==> config.mk <==
export PLATFORM = asap7
export DESIGN_NAME = snoop_bus_responder_flat
export DESIGN_NICKNAME = d
export VERILOG_FILES = /design/src/rtl/mesi_pkg.sv /design/src/rtl/snoop_bus_responder_if.sv /design/src/rtl/rr_arbiter.sv /design/src/rtl/snoop_bus_responder.sv /design/src/flat_wrapper.sv
export SDC_FILE = /design/constraint.sdc
export NUM_CORES = 1
export LEC_CHECK = 0
export BUFFER_PORTS_ARGS = -buffer_cell BUFx2_ASAP7_75t_R
export CORE_ASPECT_RATIO = 0.6
export CORE_MARGIN = 2
export CORE_UTILIZATION = 50
export CORNER = TC
export CTS_CLUSTER_DIAMETER = 40
export DETAILED_ROUTE_END_ITERATION = 6
export PLACE_DENSITY = 0.81
export SLEW_MARGIN = 20
export SYNTH_ARGS = -nofsm -noshare
export SYNTH_HDL_FRONTEND = slang
export SYNTH_SLANG_ARGS = --single-unit
==> constraint.sdc <==
# times in ps, capacitances in fF
create_clock -name clock -period 420 [get_ports clock]
set_clock_uncertainty 20 [all_clocks]
set_input_delay 21 -clock clock [delete_from_list [all_inputs] [get_ports clock]]
set_output_delay 21 -clock clock [all_outputs]
set_load 0.5 [all_outputs]
==> src/rtl/mesi_pkg.sv <==
// Shared MESI definitions: snoop bus ops, cache line states and responder FSM states.
package mesi_pkg;

  typedef enum logic [1:0] {
    OpIllegal    = 2'd0,
    OpRdMiss     = 2'd1,
    OpWrMiss     = 2'd2,
    OpInvalidate = 2'd3
  } bus_op_e;

  typedef enum logic [1:0] {
    LineI = 2'd0,
    LineS = 2'd1,
    LineM = 2'd2,
    LineE = 2'd3
  } line_state_e;

  typedef enum logic [1:0] {
    StIdle  = 2'd0,
    StSnoop = 2'd1,
    StResp  = 2'd2,
    StDone  = 2'd3
  } resp_state_e;

  // Width of a pointer selecting one of n requesters (at least one bit).
  function automatic int unsigned ptr_width(input int unsigned n);
    return (n > 1) ? $clog2(n) : 1;
  endfunction

endpackage

==> src/rtl/snoop_bus_responder_if.sv <==
// Request, snoop-broadcast, snoop-response and completion signals of the MESI snoop bus.
interface snoop_bus_responder_if #(
  parameter int unsigned NPROC  = 3,
  parameter int unsigned ADDR_W = 3,
  parameter int unsigned DATA_W = 3
);
  logic [NPROC-1:0]        req;
  logic [2*NPROC-1:0]      req_op;
  logic [ADDR_W*NPROC-1:0] req_addr;
  logic [DATA_W*NPROC-1:0] req_wdata;
  logic [NPROC-1:0]        gnt;
  logic                    bus_valid;
  logic [1:0]              bus_op;
  logic [ADDR_W-1:0]       bus_addr;
  logic [NPROC-1:0]        bus_src;
  logic [NPROC-1:0]        snoop_shared;
  logic [NPROC-1:0]        snoop_wb;
  logic [DATA_W*NPROC-1:0] snoop_wb_data;
  logic [NPROC-1:0]        done;
  logic [DATA_W-1:0]       resp_data;
  logic                    resp_shared;
  logic                    err;

  modport master (
    input  req, req_op, req_addr, req_wdata, snoop_shared, snoop_wb, snoop_wb_data,
    output gnt, bus_valid, bus_op, bus_addr, bus_src, done, resp_data, resp_shared, err
  );

  modport slave (
    output req, req_op, req_addr, req_wdata, snoop_shared, snoop_wb, snoop_wb_data,
    input  gnt, bus_valid, bus_op, bus_addr, bus_src, done, resp_data, resp_shared, err
  );
endinterface

==> src/rtl/rr_arbiter.sv <==
// Combinational round-robin arbiter: first requester at or after ptr_i wins, one-hot grant.
module rr_arbiter #(
  parameter int unsigned NPROC = 3,
  parameter int unsigned PtrW  = 2
) (
  input  logic [NPROC-1:0] req_i,
  input  logic [PtrW-1:0]  ptr_i,
  output logic [NPROC-1:0] gnt_o
);
  logic [2*NPROC-1:0] dbl_req, dbl_gnt;
  logic [NPROC-1:0]   rot_req, rot_gnt;

  // Rotate so the pointer lands on bit 0, isolate the lowest set bit, rotate back.
  always_comb begin
    dbl_req = {req_i, req_i} >> ptr_i;
    rot_req = dbl_req[NPROC-1:0];
    rot_gnt = rot_req & (~rot_req + NPROC'(1));
    dbl_gnt = {rot_gnt, rot_gnt} << ptr_i;
    gnt_o   = dbl_gnt[2*NPROC-1:NPROC];
  end
endmodule

==> src/rtl/snoop_bus_responder.sv <==
// Memory-side MESI snoop responder: arbitrates requests, broadcasts them, gathers snoop
// responses and completes each access against an internal word memory.
module snoop_bus_responder
  import mesi_pkg::*;
#(
  parameter int unsigned NPROC  = 3,
  parameter int unsigned ADDR_W = 3,
  parameter int unsigned DATA_W = 3
) (
  input logic                   clock,
  input logic                   reset_n,
  snoop_bus_responder_if.master bus
);
  localparam int unsigned PtrW  = ptr_width(NPROC);
  localparam int unsigned Depth = 2 ** ADDR_W;

  resp_state_e       state_q, state_d;
  bus_op_e           op_q, op_d;
  logic [ADDR_W-1:0] addr_q, addr_d;
  logic [DATA_W-1:0] wdata_q, wdata_d;
  logic [NPROC-1:0]  src_q, src_d;
  logic [PtrW-1:0]   src_idx_q, src_idx_d, rr_q, rr_d;
  logic              abort_q, abort_d, shared_q, shared_d;
  logic              multi_wb_q, multi_wb_d, err_q, err_d;
  logic [DATA_W-1:0] wb_data_q, wb_data_d;
  logic [DATA_W-1:0] mem_q [Depth];
  logic              mem_we;
  logic [DATA_W-1:0] mem_wdata;

  logic [NPROC-1:0]  win_gnt, wb_m, shared_m;
  logic [PtrW-1:0]   win_idx;
  logic [DATA_W-1:0] wb_sel;

  logic [NPROC-1:0]  gnt, done;
  logic              bus_valid, resp_shared;
  logic [1:0]        bus_op;
  logic [ADDR_W-1:0] bus_addr;
  logic [NPROC-1:0]  bus_src;
  logic [DATA_W-1:0] resp_data;

  rr_arbiter #(
    .NPROC(NPROC),
    .PtrW (PtrW)
  ) u_arb (
    .req_i(bus.req),
    .ptr_i(rr_q),
    .gnt_o(win_gnt)
  );

  always_comb begin
    win_idx = '0;
    for (int unsigned i = 0; i < NPROC; i++) begin
      if (win_gnt[i]) win_idx = PtrW'(i);
    end
  end

  // The originator's own snoop responses are ignored; lowest-index writeback supplies data.
  assign wb_m     = bus.snoop_wb & ~src_q;
  assign shared_m = bus.snoop_shared & ~src_q;

  always_comb begin
    wb_sel = '0;
    for (int i = int'(NPROC) - 1; i >= 0; i--) begin
      if (wb_m[i]) wb_sel = bus.snoop_wb_data[i*DATA_W +: DATA_W];
    end
  end

  always_comb begin
    state_d    = state_q;
    op_d       = op_q;
    addr_d     = addr_q;
    wdata_d    = wdata_q;
    src_d      = src_q;
    src_idx_d  = src_idx_q;
    rr_d       = rr_q;
    abort_d    = abort_q;
    shared_d   = shared_q;
    multi_wb_d = multi_wb_q;
    wb_data_d  = wb_data_q;
    err_d      = err_q;
    mem_we     = 1'b0;
    mem_wdata  = '0;
    gnt        = '0;
    bus_valid  = 1'b0;
    bus_op     = '0;
    bus_addr   = '0;
    bus_src    = '0;
    done       = '0;
    resp_data  = '0;
    resp_shared = 1'b0;
    unique case (state_q)
      StIdle: begin
        if (|bus.req) begin
          op_d      = bus_op_e'(bus.req_op[int'(win_idx)*2 +: 2]);
          addr_d    = bus.req_addr[int'(win_idx)*int'(ADDR_W) +: ADDR_W];
          wdata_d   = bus.req_wdata[int'(win_idx)*int'(DATA_W) +: DATA_W];
          src_d     = win_gnt;
          src_idx_d = win_idx;
          state_d   = StSnoop;
        end
      end
      StSnoop: begin
        gnt       = src_q;
        bus_valid = 1'b1;
        bus_op    = op_q;
        bus_addr  = addr_q;
        bus_src   = src_q;
        state_d   = StResp;
      end
      StResp: begin
        abort_d    = |wb_m;
        shared_d   = |shared_m;
        multi_wb_d = (wb_m & (wb_m - NPROC'(1))) != '0;
        wb_data_d  = wb_sel;
        state_d    = StDone;
      end
      StDone: begin
        done = src_q;
        case (op_q)
          OpRdMiss: begin
            resp_data   = abort_q ? wb_data_q : mem_q[addr_q];
            resp_shared = shared_q | abort_q;
            mem_we      = abort_q;
            mem_wdata   = wb_data_q;
          end
          OpWrMiss: begin
            mem_we    = 1'b1;
            mem_wdata = wdata_q;
          end
          default: ;
        endcase
        // An illegal op completes like INVALIDATE but is still flagged.
        if (multi_wb_q || op_q == OpIllegal || (abort_q && op_q == OpInvalidate)) err_d = 1'b1;
        rr_d    = (src_idx_q == PtrW'(NPROC - 1)) ? '0 : src_idx_q + PtrW'(1);
        state_d = StIdle;
      end
      default: state_d = StIdle;
    endcase
  end

  always_ff @(posedge clock or negedge reset_n) begin
    if (!reset_n) begin
      state_q    <= StIdle;
      op_q       <= OpIllegal;
      addr_q     <= '0;
      wdata_q    <= '0;
      src_q      <= '0;
      src_idx_q  <= '0;
      rr_q       <= '0;
      abort_q    <= 1'b0;
      shared_q   <= 1'b0;
      multi_wb_q <= 1'b0;
      wb_data_q  <= '0;
      err_q      <= 1'b0;
    end else begin
      state_q    <= state_d;
      op_q       <= op_d;
      addr_q     <= addr_d;
      wdata_q    <= wdata_d;
      src_q      <= src_d;
      src_idx_q  <= src_idx_d;
      rr_q       <= rr_d;
      abort_q    <= abort_d;
      shared_q   <= shared_d;
      multi_wb_q <= multi_wb_d;
      wb_data_q  <= wb_data_d;
      err_q      <= err_d;
    end
  end

  always_ff @(posedge clock or negedge reset_n) begin
    if (!reset_n) begin
      for (int i = 0; i < int'(Depth); i++) mem_q[i] <= '0;
    end else if (mem_we) begin
      mem_q[addr_q] <= mem_wdata;
    end
  end

  assign bus.gnt         = gnt;
  assign bus.bus_valid   = bus_valid;
  assign bus.bus_op      = bus_op;
  assign bus.bus_addr    = bus_addr;
  assign bus.bus_src     = bus_src;
  assign bus.done        = done;
  assign bus.resp_data   = resp_data;
  assign bus.resp_shared = resp_shared;
  assign bus.err         = err_q;
endmodule

==> src/flat_wrapper.sv <==
// flat-port wrapper written by rule: the top's interface ports become plain ports
module snoop_bus_responder_flat import mesi_pkg::*;
#(
  parameter int unsigned NPROC  = 3,
  parameter int unsigned ADDR_W = 3,
  parameter int unsigned DATA_W = 3
)
  (clock, reset_n, bus_req, bus_req_op, bus_req_addr, bus_req_wdata, bus_snoop_shared, bus_snoop_wb, bus_snoop_wb_data, bus_gnt, bus_bus_valid, bus_bus_op, bus_bus_addr, bus_bus_src, bus_done, bus_resp_data, bus_resp_shared, bus_err);
  snoop_bus_responder_if #(.NPROC(NPROC), .ADDR_W(ADDR_W), .DATA_W(DATA_W)) bus_i ();
  input logic clock;
  input logic reset_n;
  input wire logic [$bits(bus_i.req)-1:0] bus_req;
  input wire logic [$bits(bus_i.req_op)-1:0] bus_req_op;
  input wire logic [$bits(bus_i.req_addr)-1:0] bus_req_addr;
  input wire logic [$bits(bus_i.req_wdata)-1:0] bus_req_wdata;
  input wire logic [$bits(bus_i.snoop_shared)-1:0] bus_snoop_shared;
  input wire logic [$bits(bus_i.snoop_wb)-1:0] bus_snoop_wb;
  input wire logic [$bits(bus_i.snoop_wb_data)-1:0] bus_snoop_wb_data;
  output wire logic [$bits(bus_i.gnt)-1:0] bus_gnt;
  output wire logic [$bits(bus_i.bus_valid)-1:0] bus_bus_valid;
  output wire logic [$bits(bus_i.bus_op)-1:0] bus_bus_op;
  output wire logic [$bits(bus_i.bus_addr)-1:0] bus_bus_addr;
  output wire logic [$bits(bus_i.bus_src)-1:0] bus_bus_src;
  output wire logic [$bits(bus_i.done)-1:0] bus_done;
  output wire logic [$bits(bus_i.resp_data)-1:0] bus_resp_data;
  output wire logic [$bits(bus_i.resp_shared)-1:0] bus_resp_shared;
  output wire logic [$bits(bus_i.err)-1:0] bus_err;
  assign bus_i.req = bus_req;
  assign bus_i.req_op = bus_req_op;
  assign bus_i.req_addr = bus_req_addr;
  assign bus_i.req_wdata = bus_req_wdata;
  assign bus_i.snoop_shared = bus_snoop_shared;
  assign bus_i.snoop_wb = bus_snoop_wb;
  assign bus_i.snoop_wb_data = bus_snoop_wb_data;
  assign bus_gnt = bus_i.gnt;
  assign bus_bus_valid = bus_i.bus_valid;
  assign bus_bus_op = bus_i.bus_op;
  assign bus_bus_addr = bus_i.bus_addr;
  assign bus_bus_src = bus_i.bus_src;
  assign bus_done = bus_i.done;
  assign bus_resp_data = bus_i.resp_data;
  assign bus_resp_shared = bus_i.resp_shared;
  assign bus_err = bus_i.err;
  snoop_bus_responder #(.NPROC(NPROC), .ADDR_W(ADDR_W), .DATA_W(DATA_W)) u_core (.clock(clock), .reset_n(reset_n), .bus(bus_i));
endmodule
Yosys cells after proc, flatten, opt, wreduce, memory -nomap -nowiden
Index checks and enable logic that the tools add are counted.
- eq/ne operators: 8
- reduce and logical (&&, ||, !) cells: 12
- $mul: 1
- shift-type cells: 5
- mux-type cells: 28
- magnitude comparators: 2
- bitwise logic cells: 8
- divide/modulo/power cells: 0
- $add $sub $neg: 3
- operator list (kind ; number):
    9-bit by 32-bit indexed part select with 3-bit output ; 2
    3-bit two-way mux ; 13
    24-bit bitwise mux ; 1
    3-bit AND ; 4
    2-bit equality test (second input constant) ; 5
    3-bit binary-select mux with 3-bit select ; 1
    3-bit demux with 3-bit select ; 1
    3-bit OR reduction ; 3
    2-bit two-way mux ; 4
    2-bit one-hot mux with 4 select lines ; 1
    3-bit NOT ; 2
    3-bit one-hot mux with 2 select lines ; 1
    6-bit by 4-bit indexed part select with 2-bit output ; 1
    6-bit by 2-bit left shift with 6-bit output ; 1
    6-bit by 2-bit right shift with 3-bit output ; 1
    1-bit two-way mux ; 5
    2-bit by 1-bit equality test with 1-bit output (second input constant) ; 2
    4-bit greater-or-equal comparator (second input constant) ; 1
    2-bit zero test ; 2
    4-bit by 1-bit less-than comparator with 1-bit output (second input constant) ; 1
    2-bit by 2-bit multiplier with 4-bit output (second input constant) ; 1
    3-bit NOT with 4-bit output ; 1
    2-bit AND reduction ; 2
    3-bit by 1-bit adder with 3-bit output (second input constant) ; 1
    other kinds (8) ; 10
- register bits after elaboration: 48
- memories: 0
- memory bits (read-only): 0
- bits in latches: 0
- memory bits (writable): 0
- bits of input ports: 44

Longest topological paths before layout
Gate-level depths: netlist (run 1).
- depth in word-level cells: 9
- gate-level depth with buffers: 7

By module
A second synthesis (run 1) with hierarchy kept.
- cells, all modules: 328
- area total of the unflattened synthesis: 43.521 um^2
- modules (own cells, without submodules) (module ; cells each ; times used ; area an instance (um^2) ; seq. area each (um^2)):
    snoop_bus_responder ; 317 ; 1 ; 42.472 ; 17.817
    rr_arbiter ; 11 ; 1 ; 1.050 ; 0.000

Least setup slack after synthesis (run 1)
Ideal clock, no wire load.
- path kind: flip-flop to flip-flop
- start: register u_core.state_q[0]
- end: register u_core.mem_q[22] (netlist bit)
- path slack: 145.5 ps
- arrival time: 235.7 ps
- stages on the path, launching flop included: 7
- data required time: 381.2 ps
- library setup time: 18.8 ps
- path buffers: 1
- cells stage by stage: DFFASRHQNx1 OR2x6 BUFx6f OR3x1 AO21x2 NAND2x1 OA21x2
- longest elaborated chain between the ends: 3
- elaborated cells on any way between the ends: 4
- RTL lines (item ; line ; source):
    start, declared ; snoop_bus_responder.sv:17 ; resp_state_e state_q, state_d;
    start signal, assigned ; snoop_bus_responder.sv:143 ; state_q <= StIdle;
    start signal, assigned ; snoop_bus_responder.sv:156 ; state_q <= state_d;
    2-bit equality test * ; snoop_bus_responder.sv:91 ; unique case (state_q)
    3-bit two-way mux ; snoop_bus_responder.sv:91 ;
    24-bit bitwise mux ; snoop_bus_responder.sv:175 ; mem_q[addr_q] <= mem_wdata;
    end signal, assigned by index ; snoop_bus_responder.sv:175 ;
    end, declared ; snoop_bus_responder.sv:26 ; logic [DATA_W-1:0] mem_q [Depth];
Mark *: on every way between the ends. The rest lies on a longest branch, timed or not.
A chain may end at the register's enable or synchronous reset.

Worst setup path after layout (run 1)
- start: register u_core.addr_q[1]
- end: output bus_resp_data[1]
- longest elaborated chain between the ends: 7
- RTL lines (item ; line ; source):
    start, declared ; snoop_bus_responder.sv:19 ; logic [ADDR_W-1:0] addr_q, addr_d;
    start signal, assigned ; snoop_bus_responder.sv:158 ; addr_q <= addr_d;
    3-bit NOT with 4-bit output (not written as such) ; snoop_bus_responder.sv:121 ; resp_data = abort_q ? wb_data_q : mem_q[addr_q];
    3-bit binary-select mux with 3-bit select ; snoop_bus_responder.sv:121 ;
    3-bit two-way mux (not written as such) (2 in series) ; snoop_bus_responder.sv:121 ;
    3-bit two-way mux ; snoop_bus_responder.sv:121 ;
    3-bit two-way mux ; snoop_bus_responder.sv:119 ; case (op_q)
    3-bit two-way mux ; snoop_bus_responder.sv:91 ;
    end, declared ; flat_wrapper.sv:25 ; output wire logic [$bits(bus_i.resp_data)-1:0] bus_resp_data;
No other way between the ends. The select of a mux whose other input is x is not followed.

==> results of run 1 <==
cell usage in the layout (no fill, tap or decap), drive strengths merged, types with 2 or more instances in the layout:
cell type	Yosys	routed
BUF	17	105
DFFASRHQN	46	46
TIEHI	1	46
OA21	38	38
NAND2	36	36
AO21	33	33
NOR2	22	22
INV	21	21
AND3	18	18
AND2	13	13
OR4	11	11
AO221	11	11
OR3	9	9
OA211	6	6
OAI22	5	5
OA222	4	4
AND4	3	3
AOI21	2	2
layer usage:
metal,part of all wire (%),up-vias
M1,-,1298
M2,39,1896
M3,43,255
M4,14,42
M5,4.3,0
M6,0,0
M7,0,-
registers in the layout, indices dropped and copies added (netlist names), 2 cells and up:
| name | count |
|---|---|
| u_core.wb_data_q | 3 |
| u_core.addr_q | 3 |
| u_core.state_q | 2 |
| u_core.rr_q | 2 |
| u_core.wdata_q | 3 |
| u_core.mem_q | 24 |
| u_core.op_q | 2 |
| u_core.src_idx_q | 2 |
through the flow:
stage	hold slack, ps	instance area [sq um]	util [%]	power, uW	cells
finish	3.06	51.8	65.4	778	486
global route	1.17	51.8	65.4	808	486
CTS	1.01	51.8	65.4	774	486
detailed placement	37.8	48.3	61.1	672	444
global placement	37.5	48.3	61.1	665	444
floorplan	-20.2	43.8	-	623	348
worst reg2reg max path: stages (launching register included):
cell and delay (ps):
DFFASRHQNx1 102, AND3x1 118, OA21x2 50, AO21x1 19
BUFx2 18
cells by family after synthesis:
| family | synth area share [%] |
|---|---|
| buf+inv | 6.00 |
| flops | 41.7 |
| compound gates | 27.2 |
| simple gates | 24.7 |
| fa+ha+maj | 0.314 |
| other cells | 0.105 |
power groups by stage:
stage	Combinational, uW	Clock [uW]	Sequential, uW
floorplan	361	0	262
global placement	371	0	294
detailed placement	376	0	296
CTS	400	83.1	292
global route	422	87.8	298
finish	402	82.3	293
layout make-up:
cell class              count  area share, %
tie cells                  46           3.89
flip-flops and latches     46           33.7
repair buffers             97           13.7
multi-input cells         218           42.2
well taps                  50           2.82
clock buffers               8           1.86
inverters                  21           1.89
timing repair:
action | CTS | global route
setup buffers | 0 | 0
hold buffers | 34 | 0
endpoints found under the hold margin | 58 | 0
how the worst max path moves through the flow:
stage | endpoint | slack (ps) | cells past startpoint
2_1_floorplan | u_core.mem_q[22]$_DFFE_PN0P_ | 145 | 6
3_3_place_gp | bus_resp_data[1] | 97 | 6
3_5_place_dp | bus_resp_data[1] | 91 | 6
4_1_cts | bus_resp_data[1] | 24 | 6
5_1_grt | bus_resp_data[1] | 5 | 6
6_report | bus_resp_data[1] | 21 | 6
==> summary.txt, run 1 <==
Outcome
  • Status: finished clean

Yosys
  • Netlist area before placement: ~42 sq um
  • Leading cell types by total area after synthesis: DFFASRHQNx1, OA21x2, NAND2x1
  • Mean cell area of the mapped netlist: 0.138 sq um
  • Cells after Synth: around 300
  • Commonest cells in the synthesized netlist: DFFASRHQNx1, OA21x2, NAND2x1
  • Synth warn: 1
  • Share of the synthesized area in the top cell type: a little over two fifths
  • Post-synthesis sequential element count: 46
  • Ys flop type: DFFASRHQNx1
  • Yosys cell types: 30
  • Sequential area share after synthesis: a little over two fifths
  • Cell taking the most area after synthesis: DFFASRHQNx1
  • Most frequent cell after synthesis: DFFASRHQNx1
  • Async set-reset flop share out of synthesis: 100%

Global routing
  • Largest net degree at the start of global routing: 32
  • Routing layer with the top usage in global route: M2
  • Routing usage on M4: 3.65%
  • Global router's overall resource usage: 7.20%
  • Number of global-route vias before repair: a little over 3000
  • M2 track demand over resource: 17.4%
  • Remaining global-route overflow: 0
  • Global-route wire length before repair: 1610 um
  • Global routing M3 resource utilization: roughly 12%

Floorplan
  • Core outline area: slightly below 80 sq um
  • Top-level port count: 64
  • Die Outline Area: 175 sq um
  • Die height: 11.1 um
  • Initial core utilization: 52.9%
  • Width of the die: 15.8 um
  • Number of cell rows: 25

Setup path
  • Stage delay of the slowest cell on the critical path: 112 ps
  • Endpoint type of the worst setup path: output port
  • Cell with the biggest individual delay on the critical path: DFFASRHQNx1
  • R2R Path Start: u_core.state_q[1]$_DFFE_PN0P_
  • R2r worst-path depth: 4
  • Worst endpoint data arrival time: 358 ps
  • Cell breakdown of the critical path: INVx2, NAND2x1, NOR2x1, OR4x1, AO32x1, BUFx2
  • Reg-to-reg slack, setup: 79 ps
  • Family of cells with the greatest summed delay on the critical path: flip-flops
  • Buffers and inverters on the worst path: 2
  • Critical path type: register to output port
  • CP Max Fanout: 16
  • Type of origin of the critical path: register
  • Crit path from: u_core.addr_q[1]$_DFFE_PN0P_
  • Reg-to-reg endpoint: u_core.wdata_q[0]$_DFFE_PN0P_
  • Required time of the critical path: 379 ps

Timing
  • Worst setup slack after layout: just over 20 ps
  • Min cycle time layout: roughly 400 ps
  • Fraction of the cycle the final worst path needs: a little over nine tenths
  • Achievable Freq: 2.50 GHz
  • RSZ-0062 raised after global routing: no
  • Final TNS setup: 0 ps
  • Slew margin rel.: 40.3%
  • Endpoints failing setup: 0
  • Hold Violations, Final: 0
  • Transition time of the tightest slew-check pin: around 190 ps
  • Max-slew violations: 0

Place
  • Routability cong.: 0.584
  • DP Wirelength: 786 um
  • Place WS: 91.0 ps
  • Number of buffers inserted by port buffering: 63

Power
  • Power per Cell Area: 15000 mW/mm^2
  • Relative contribution of combinational cells to total power: 51.7%
  • Max IR drop VDD: 3420 uV
  • Static leakage: about 0.035 uW
  • Switching share of power: 39.8%
  • Clk network pwr share: 10.6%
  • Internal power: 469 uW
  • P_sw: 309 uW
  • Reg power frac: 37.7%

CTS
  • CTS max path bufs: 2
  • Count of H-tree levels built during CTS: 2
  • Root buffer cell: BUFx4
  • Number of resized instances in the post-cts repair step: 0
  • Clock sink total: 46
  • CTS clock-pin slew for the worst setup and hold paths: roughly 26 ps
  • TritonCTS clock tree: done
  • Insertion delay to the later sink of the worst-skew pair: a little under 60 ps
  • CTS Buf Count: 5

Detailed routing
  • M3 routed WL: 442 um
  • Sum of routed wire length over all layers: 1030 um
  • Number of iterations in the first detailed-routing pass: 4
  • Final routed wire length divided by cell count: 2.12 um
  • Post-route M2 wirelength: approximately 400 um
  • Per-cell via count in the routed design: 7.18
  • DRC: 0
  • Post-route antenna net violation count: 0
  • Routed length on M4: 143 um
  • Total via count after detailed routing: 3491
  • Initial DRC Count: 156

Layout
  • Final net count: 479
  • Area delta synth->final: 23.7%
  • Filler instances: 431
  • Share of cells above drive strength 1: 40.8%
  • Area used by multi-input combinational logic: roughly 22 sq um
  • FF/Latch Area: 17.4 sq um
  • # diodes: 0

Hold path
  • Hold EP: u_core.addr_q[0]$_DFFE_PN0P_
  • Launch point of the worst hold path: bus_req_addr[0]
  • Hold/Removal Path Class: input pin to register
  • Worst hold stages: 4

Job
  • Number of maximum-capacitance constraint violations: 0
Note: power is estimated with default switching activity, not from simulation.
==> run 2: changes to the inputs <==
--- a/config.mk
+++ b/config.mk
@@ -16,4 +16,6 @@
 export SLEW_MARGIN = 20
 export SYNTH_ARGS = -nofsm -noshare
 export SYNTH_HDL_FRONTEND = slang
+export SYNTH_HIERARCHICAL = 1
+export SYNTH_MINIMUM_KEEP_SIZE = 0
 export SYNTH_SLANG_ARGS = --single-unit
==> run 2 against run 1 <==
Net effect: via count up 5.2%; sequential cell count increased by 1; cell count rose by 4.1%; largest power group unchanged; highest routed layer unchanged.
==> summary.txt, run 2 <==
Layout
  • Flip-flop count of the largest register after layout: 24
  • Share of cells above drive strength 1: 37.9%
  • Highest-count cells in the layout ignoring fill and taps: BUFx2, DFFASRHQNx1, TIEHIx1
  • Final Instance Count excl. Fillers: 506
  • Largest reg by FF count: u_core/mem_q
  • # diodes: 0
  • Area delta synth->final: 21.1%
  • Final net count: 497
  • Filler instances: 462
  • Most common cell after layout, fill and taps aside: BUFx2

Floorplan
  • Width of the die: ~16 um
  • Core outline area: roughly 84 sq um
  • Number of cell rows: 26
  • Initial core utilization: 51.7%
  • Die height: 11.2 um
  • Top-level port count: 64
  • Die Outline Area: 180 sq um

Detailed routing
  • Post-route antenna net violation count: 0
  • Initial DRC Count: 117
  • Total via count after detailed routing: around 3700
  • DRC: 0
  • Sum of routed wire length over all layers: roughly 1100 um
  • Per-cell via count in the routed design: between 7 and 8
  • Number of iterations in the first detailed-routing pass: 4
  • Final routed wire length divided by cell count: ~2.1 um

Yosys
  • Mean cell area of the mapped netlist: between 0.1 and 0.15 sq um
  • Cells after Synth: 328
  • Netlist area before placement: about 44 sq um
  • Async set-reset flop share out of synthesis: 100%
  • Sequential area share after synthesis: 40.9%
  • Yosys cell types: 32
  • Commonest cells in the synthesized netlist: DFFASRHQNx1, NAND2x1, INVx1
  • Most frequent cell after synthesis: DFFASRHQNx1
  • Post-synthesis sequential element count: 47
  • Synth warn: 34
  • Share of the synthesized area in the top cell type: approximately two fifths
  • Leading cell types by total area after synthesis: DFFASRHQNx1, NAND2x1, OA211x2
  • Cell taking the most area after synthesis: DFFASRHQNx1
  • Ys flop type: DFFASRHQNx1

Timing
  • Hold Violations, Final: 0
  • Achievable Freq: between 2 and 3 GHz
  • Slew margin rel.: 54.1%
  • Max-slew violations: 0
  • Endpoints failing setup: 0
  • RSZ-0062 raised after global routing: no
  • Fraction of the cycle the final worst path needs: around 90%
  • Min cycle time layout: 386 ps
  • Transition time of the tightest slew-check pin: 147 ps
  • Final TNS setup: 0 ps

Setup path
  • Endpoint type of the worst setup path: output port
  • Type of origin of the critical path: register
  • Critical path type: register to output port
  • Stage delay of the slowest cell on the critical path: between 90 and 100 ps
  • Worst endpoint data arrival time: 345 ps
  • Cell breakdown of the critical path: INVx2, AND2x2, OA211x2, OR5x1, OA211x2, BUFx2
  • CP dominant cell by count: OA211x2
  • Required time of the critical path: 379 ps
  • Cell with the biggest individual delay on the critical path: DFFASRHQNx1
  • CP Max Fanout: 9

CTS
  • CTS Buf Count: 5
  • CTS clock-pin slew for the worst setup and hold paths: 27 ps
  • CTS max path bufs: 2
  • TritonCTS clock tree: done
  • Clock sink total: 47
  • Count of H-tree levels built during CTS: 2
  • Root buffer cell: BUFx4
  • Post-CTS setup repair buffer count: 0
  • Insertion delay to the later sink of the worst-skew pair: 58 ps

Global routing
  • Global router's overall resource usage: under 10%
  • Routing layer with the top usage in global route: M2
  • Largest net degree at the start of global routing: 28
  • Global routing M3 resource utilization: a little under an eighth
  • Global-route wire length before repair: 1650 um
  • M2 track demand over resource: between 10% and 20%
  • Number of global-route vias before repair: 3158
  • Remaining global-route overflow: 0
  • Routing usage on M4: 3.64%

Place
  • Routability cong.: 0.600
  • DP Wirelength: 823 um
  • Cell total after placement: about 470
  • Number of buffers inserted by port buffering: 63

Power
  • Power per Cell Area: 13600 mW/mm^2
  • Max IR drop VDD: 3380 uV
  • Static leakage: approximately 0.037 uW

Hold path
  • Hold/Removal Path Class: input pin to register

Job
  • Number of maximum-capacitance constraint violations: 0

Outcome
  • Status: finished clean
-- run 2: area by class of cell --
| cell class | count | area (sq um) | area share [%] |
|---|---|---|---|
| clock buffers | 7 | 0.889 | 1.69 |
| flip-flops and latches | 47 | 17.8 | 33.8 |
| well taps | 52 | 1.52 | 2.88 |
| inverters | 40 | 1.88 | 3.57 |
| multi-input cells | 222 | 21.9 | 41.5 |
| tie cells | 47 | 2.06 | 3.90 |
| repair buffers | 90 | 6.59 | 12.5 |
| clock inverters | 1 | 0.0729 | 0.138 |
-- run 2: final timing paths --
path / startpoint / endpoint / slack [ps] / depth (start not counted)
hold / removal: bus_snoop_wb[1] / u_core/multi_wb_q$_DFFE_PN0P_ / 3 / 5
setup reg to reg: u_core/rr_q[0]$_DFFE_PN0P_ / u_core/wdata_q[2]$_DFFE_PN0P_ / 65 / 9
setup / recovery: u_core/addr_q[1]$_DFFE_PN0P_ / bus_resp_data[0] / 34 / 6
max in group asynchronous: reset_n / u_core/mem_q[16]$_DFFE_PN0P_ / 278 / 6
min in group asynchronous: reset_n / u_core/addr_q[1]$_DFFE_PN0P_ / 6 / 5
hold reg to reg: u_core/rr_q[0]$_DFFE_PN0P_ / u_core/rr_q[0]$_DFFE_PN0P_ / 37 / 1
-- run 2: where the power goes --
part           total [uW]  internal, uW  switching, uW
sequential            265           199           66.2
combinational         370           177            192
clock                83.2          40.5           42.7
total                 718           417            301
-- run 2: cells by family (layout without fill, tap and decap cells) --
kind of cell,after synthesis,after routing,share of synthesized area [%]
and+or+nand+nor,118,118,24.6
other,1,47,0.101
buffers and inverters,58,138,8.64
xor gates and xnor gates,1,1,0.369
AOI/OAI and AO/OA,103,103,25.3
DFF,47,47,40.9
-- run 2: worst max-delay path: cells and delay by family, from the launching register on --
family	cells	cell delay [ps]
AO/OA/AOI/OAI	2	75
buffers and inverters	2	43
flip-flops	1	95
AND/OR/NAND/NOR	2	74
-- run 2: timing repair --
action | in CTS | in global routing
hold buffers | 25 | 0
hold endpoints to repair | 55 | 0
resized for setup | 0 | 0
-- run 2: layer usage --
| metal | share of wire (%) | wire (um) |
|---|---|---|
| M2 | 38 | 400 |
| M3 | 42 | 443 |
| M4 | 17 | 178 |
| M5 | 3.2 | 34 |
| M6 | 0 | 0 |
| M7 | 0 | 0 |
-- run 2: stage by stage --
| step | instance area, sq um | util [%] | hold slack [ps] | setup slack (ps) | total power (uW) |
|---|---|---|---|---|---|
| after floorplan | 45.5 | - | -20.2 | 107 | 582 |
| after global placement | 49.9 | 59.3 | 37.1 | 100 | 614 |
| after detailed placement | 49.9 | 59.3 | 37.7 | 95.8 | 620 |
| after CTS | 52.7 | 62.6 | 1.42 | 34.9 | 715 |
| after global routing | 52.7 | 62.6 | 1.72 | 26.5 | 743 |
| final | 52.7 | 62.6 | 3.12 | 33.7 | 718 |
==> run 3: changes to the inputs <==
--- a/config.mk
+++ b/config.mk
@@ -6,13 +6,16 @@
 export NUM_CORES = 1
 export LEC_CHECK = 0
 export BUFFER_PORTS_ARGS = -buffer_cell BUFx2_ASAP7_75t_R
+export CELL_PAD_IN_SITES_DETAIL_PLACEMENT = 2
+export CELL_PAD_IN_SITES_GLOBAL_PLACEMENT = 2
 export CORE_ASPECT_RATIO = 0.6
 export CORE_MARGIN = 2
-export CORE_UTILIZATION = 50
+export CORE_UTILIZATION = 37
 export CORNER = TC
 export CTS_CLUSTER_DIAMETER = 40
+export CTS_CLUSTER_SIZE = 8
 export DETAILED_ROUTE_END_ITERATION = 6
-export PLACE_DENSITY = 0.81
+export PLACE_DENSITY = 0.9
 export SLEW_MARGIN = 20
 export SYNTH_ARGS = -nofsm -noshare
 export SYNTH_HDL_FRONTEND = slang
==> constraint.sdc (replaced) <==
# times in ps, capacitances in fF
create_clock -name clock -period 399 [get_ports clock]
set_clock_uncertainty 20 [all_clocks]
set_input_delay 19.95 -clock clock [delete_from_list [all_inputs] [get_ports clock]]
set_output_delay 19.95 -clock clock [all_outputs]
set_load 0.5 [all_outputs]
==> run 3 against run 2 <==
Net effect: the flow now finishes with violations (hold timing); via count shrank 2.7%; sequential power grew 4%; first-iteration DRC count grew 36%; total power grew 5.6%; clock-buffer cell count is the same; non-clock buffer count shrank 3; critical path depth is the same; hold slack lost 3.5 ps; cell count grew 0.79%; sequential cell count is the same; largest power group unchanged.
==> summary.txt, run 3 (same netlist as run 2, synthesis figures left out) <==
Setup path
  • Type of origin of the critical path: register
  • CP Max Fanout: 9
  • Stage delay of the slowest cell on the critical path: 94 ps
  • Cell with the biggest individual delay on the critical path: DFFASRHQNx1
  • Worst endpoint data arrival time: 346 ps
  • Cell breakdown of the critical path: INVx2, AND2x2, OA211x2, OR5x1, OA211x2, BUFx2
  • Critical path type: register to output port
  • Required time of the critical path: 359 ps
  • Endpoint type of the worst setup path: output port
  • CP dominant cell by count: OA211x2

Detailed routing
  • M3 routed WL: between 500 and 600 um
  • Number of iterations in the first detailed-routing pass: 4
  • Final routed wire length divided by cell count: 2.43 um
  • Total via count after detailed routing: 3573
  • DRC: 0
  • Post-route M2 wirelength: 522 um
  • Per-cell via count in the routed design: approximately 7
  • Post-route antenna net violation count: 0
  • Sum of routed wire length over all layers: around 1200 um
  • Routed length on M4: 134 um
  • Initial DRC Count: ~160

Global routing
  • Number of global-route vias before repair: 3395
  • Largest net degree at the start of global routing: 35
  • Global router's overall resource usage: 6.75%
  • Global-route wire length before repair: ~1900 um
  • Remaining global-route overflow: 0

CTS
  • TritonCTS clock tree: done
  • Insertion delay to the later sink of the worst-skew pair: slightly below 60 ps
  • CTS Buf Count: 5
  • CTS clock-pin slew for the worst setup and hold paths: ~27 ps
  • CTS max path bufs: 2
  • Count of H-tree levels built during CTS: 2
  • Clock sink total: between 40 and 50
  • Number of resized instances in the post-cts repair step: 0
  • Root buffer cell: BUFx4

Timing
  • Worst hold slack: -0.415 ps
  • Achievable Freq: 2.59 GHz
  • Max-slew violations: 0
  • Hold Violations, Final: 1
  • Final TNS setup: 0 ps
  • Fraction of the cycle the final worst path needs: 96.7%
  • Endpoints failing setup: 0
  • Min cycle time layout: 386 ps
  • Slew margin rel.: 48.4%
  • Transition time of the tightest slew-check pin: 165 ps
  • RSZ-0062 raised after global routing: no

Layout
  • Largest reg by FF count: u_core/mem_q
  • Share of cells above drive strength 1: 37.3%
  • Final net count: 494
  • Non-Filler Cell Area, Final: roughly 53 sq um
  • Filler instances: 792
  • Most common cell after layout, fill and taps aside: BUFx2
  • Highest-count cells in the layout ignoring fill and taps: BUFx2, DFFASRHQNx1, TIEHIx1
  • # diodes: 0
  • Area delta synth->final: 21.0%
  • Flip-flop count of the largest register after layout: 24

Power
  • Max IR drop VDD: 2820 uV
  • Power per Cell Area: 14400 mW/mm^2
  • Static leakage: 0.0370 uW

Place
  • Routability cong.: 0.555
  • DP Wirelength: ~970 um
  • Number of buffers inserted by port buffering: 63
  • Cell area after placement: 50.3 sq um

Hold path
  • Hold/Removal Path Class: input pin to register

Floorplan
  • Top-level port count: 64
  • Initial core utilization: between 30% and 40%
  • Core outline area: approximately 110 sq um
  • Die Outline Area: 223 sq um
  • Number of cell rows: 30
  • Die height: 12.4 um
  • Width of the die: 18.0 um

Outcome
  • Status: complete, but fails checks
  • Violated checks: hold timing

Job
  • Number of maximum-capacitance constraint violations: 0
==> run 3: routing by layer <==
| layer | track usage, % | vias up | part of all wire (%) |
|---|---|---|---|
| M2 | 16.5 | 1993 | 42 |
| M5 | 1.56 | 0 | 2.8 |
| M6 | 0 | 0 | 0 |
| M1 | - | 1321 | - |
| M7 | 0 | - | 0 |
| M4 | 2.74 | 39 | 11 |
| M3 | 12.3 | 220 | 44 |
==> run 3: cell type report <==
type	instances	area [sq um]	share of cell area, %
sequential	47	17.8	33.8
tie	47	2.06	3.90
clock buffer	7	0.889	1.69
tap	60	1.75	3.32
multi-input combinational	222	21.9	41.6
inverter	40	1.88	3.57
timing repair buffer	87	6.39	12.1
==> run 3: metrics by stage <==
stage / setup slack [ps] / utilization (%) / cells / power [uW]
floorplan: 85.7 / - / 374 / 613
global placement: 83.5 / 44.5 / 482 / 653
detailed placement: 76.0 / 44.5 / 482 / 663
CTS: 11.6 / 46.7 / 510 / 760
global route: 1.45 / 46.7 / 510 / 789
finish: 13.1 / 46.7 / 510 / 758
==> run 3: report_power, final <==
part           total [uW]  internal (uW)  switching, uW
clock                85.4           41.7           43.7
combinational         397            186            211
sequential            275            209           65.9
==> run 3: final timing paths <==
| check | from | end | slack (ps) | depth (start not counted) |
|---|---|---|---|---|
| min in group asynchronous | reset_n | u_core/mem_q[7]$_DFFE_PN0P_ | 11 | 4 |
| worst max register to register | u_core/rr_q[0]$_DFFE_PN0P_ | u_core/wdata_q[1]$_DFFE_PN0P_ | 45 | 9 |
| worst min register to register | u_core/bus.err$_DFFE_PN0P_ | u_core/bus.err$_DFFE_PN0P_ | 35 | 1 |
| max in group asynchronous | reset_n | u_core/state_q[0]$_DFFE_PN0P_ | 250 | 5 |
| worst max-delay path | u_core/addr_q[1]$_DFFE_PN0P_ | bus_resp_data[2] | 13 | 6 |
| worst min-delay path | bus_req_wdata[0] | u_core/wdata_q[0]$_DFFE_PN0P_ | -0.4 | 5 |
==> run 3: critical path, delay by kind of cell, from the launching register on <==
kind | cells | cell delay (ps)
AO/OA/AOI/OAI | 2 | 75
buffers and inverters | 2 | 42
flip-flops | 1 | 94
AND/OR/NAND/NOR | 2 | 76
==> run 3: what timing repair did <==
item	4_1_cts	5_1_grt
endpoints found under the hold margin	54	0
hold buffers	21	0
setup buffers	0	0
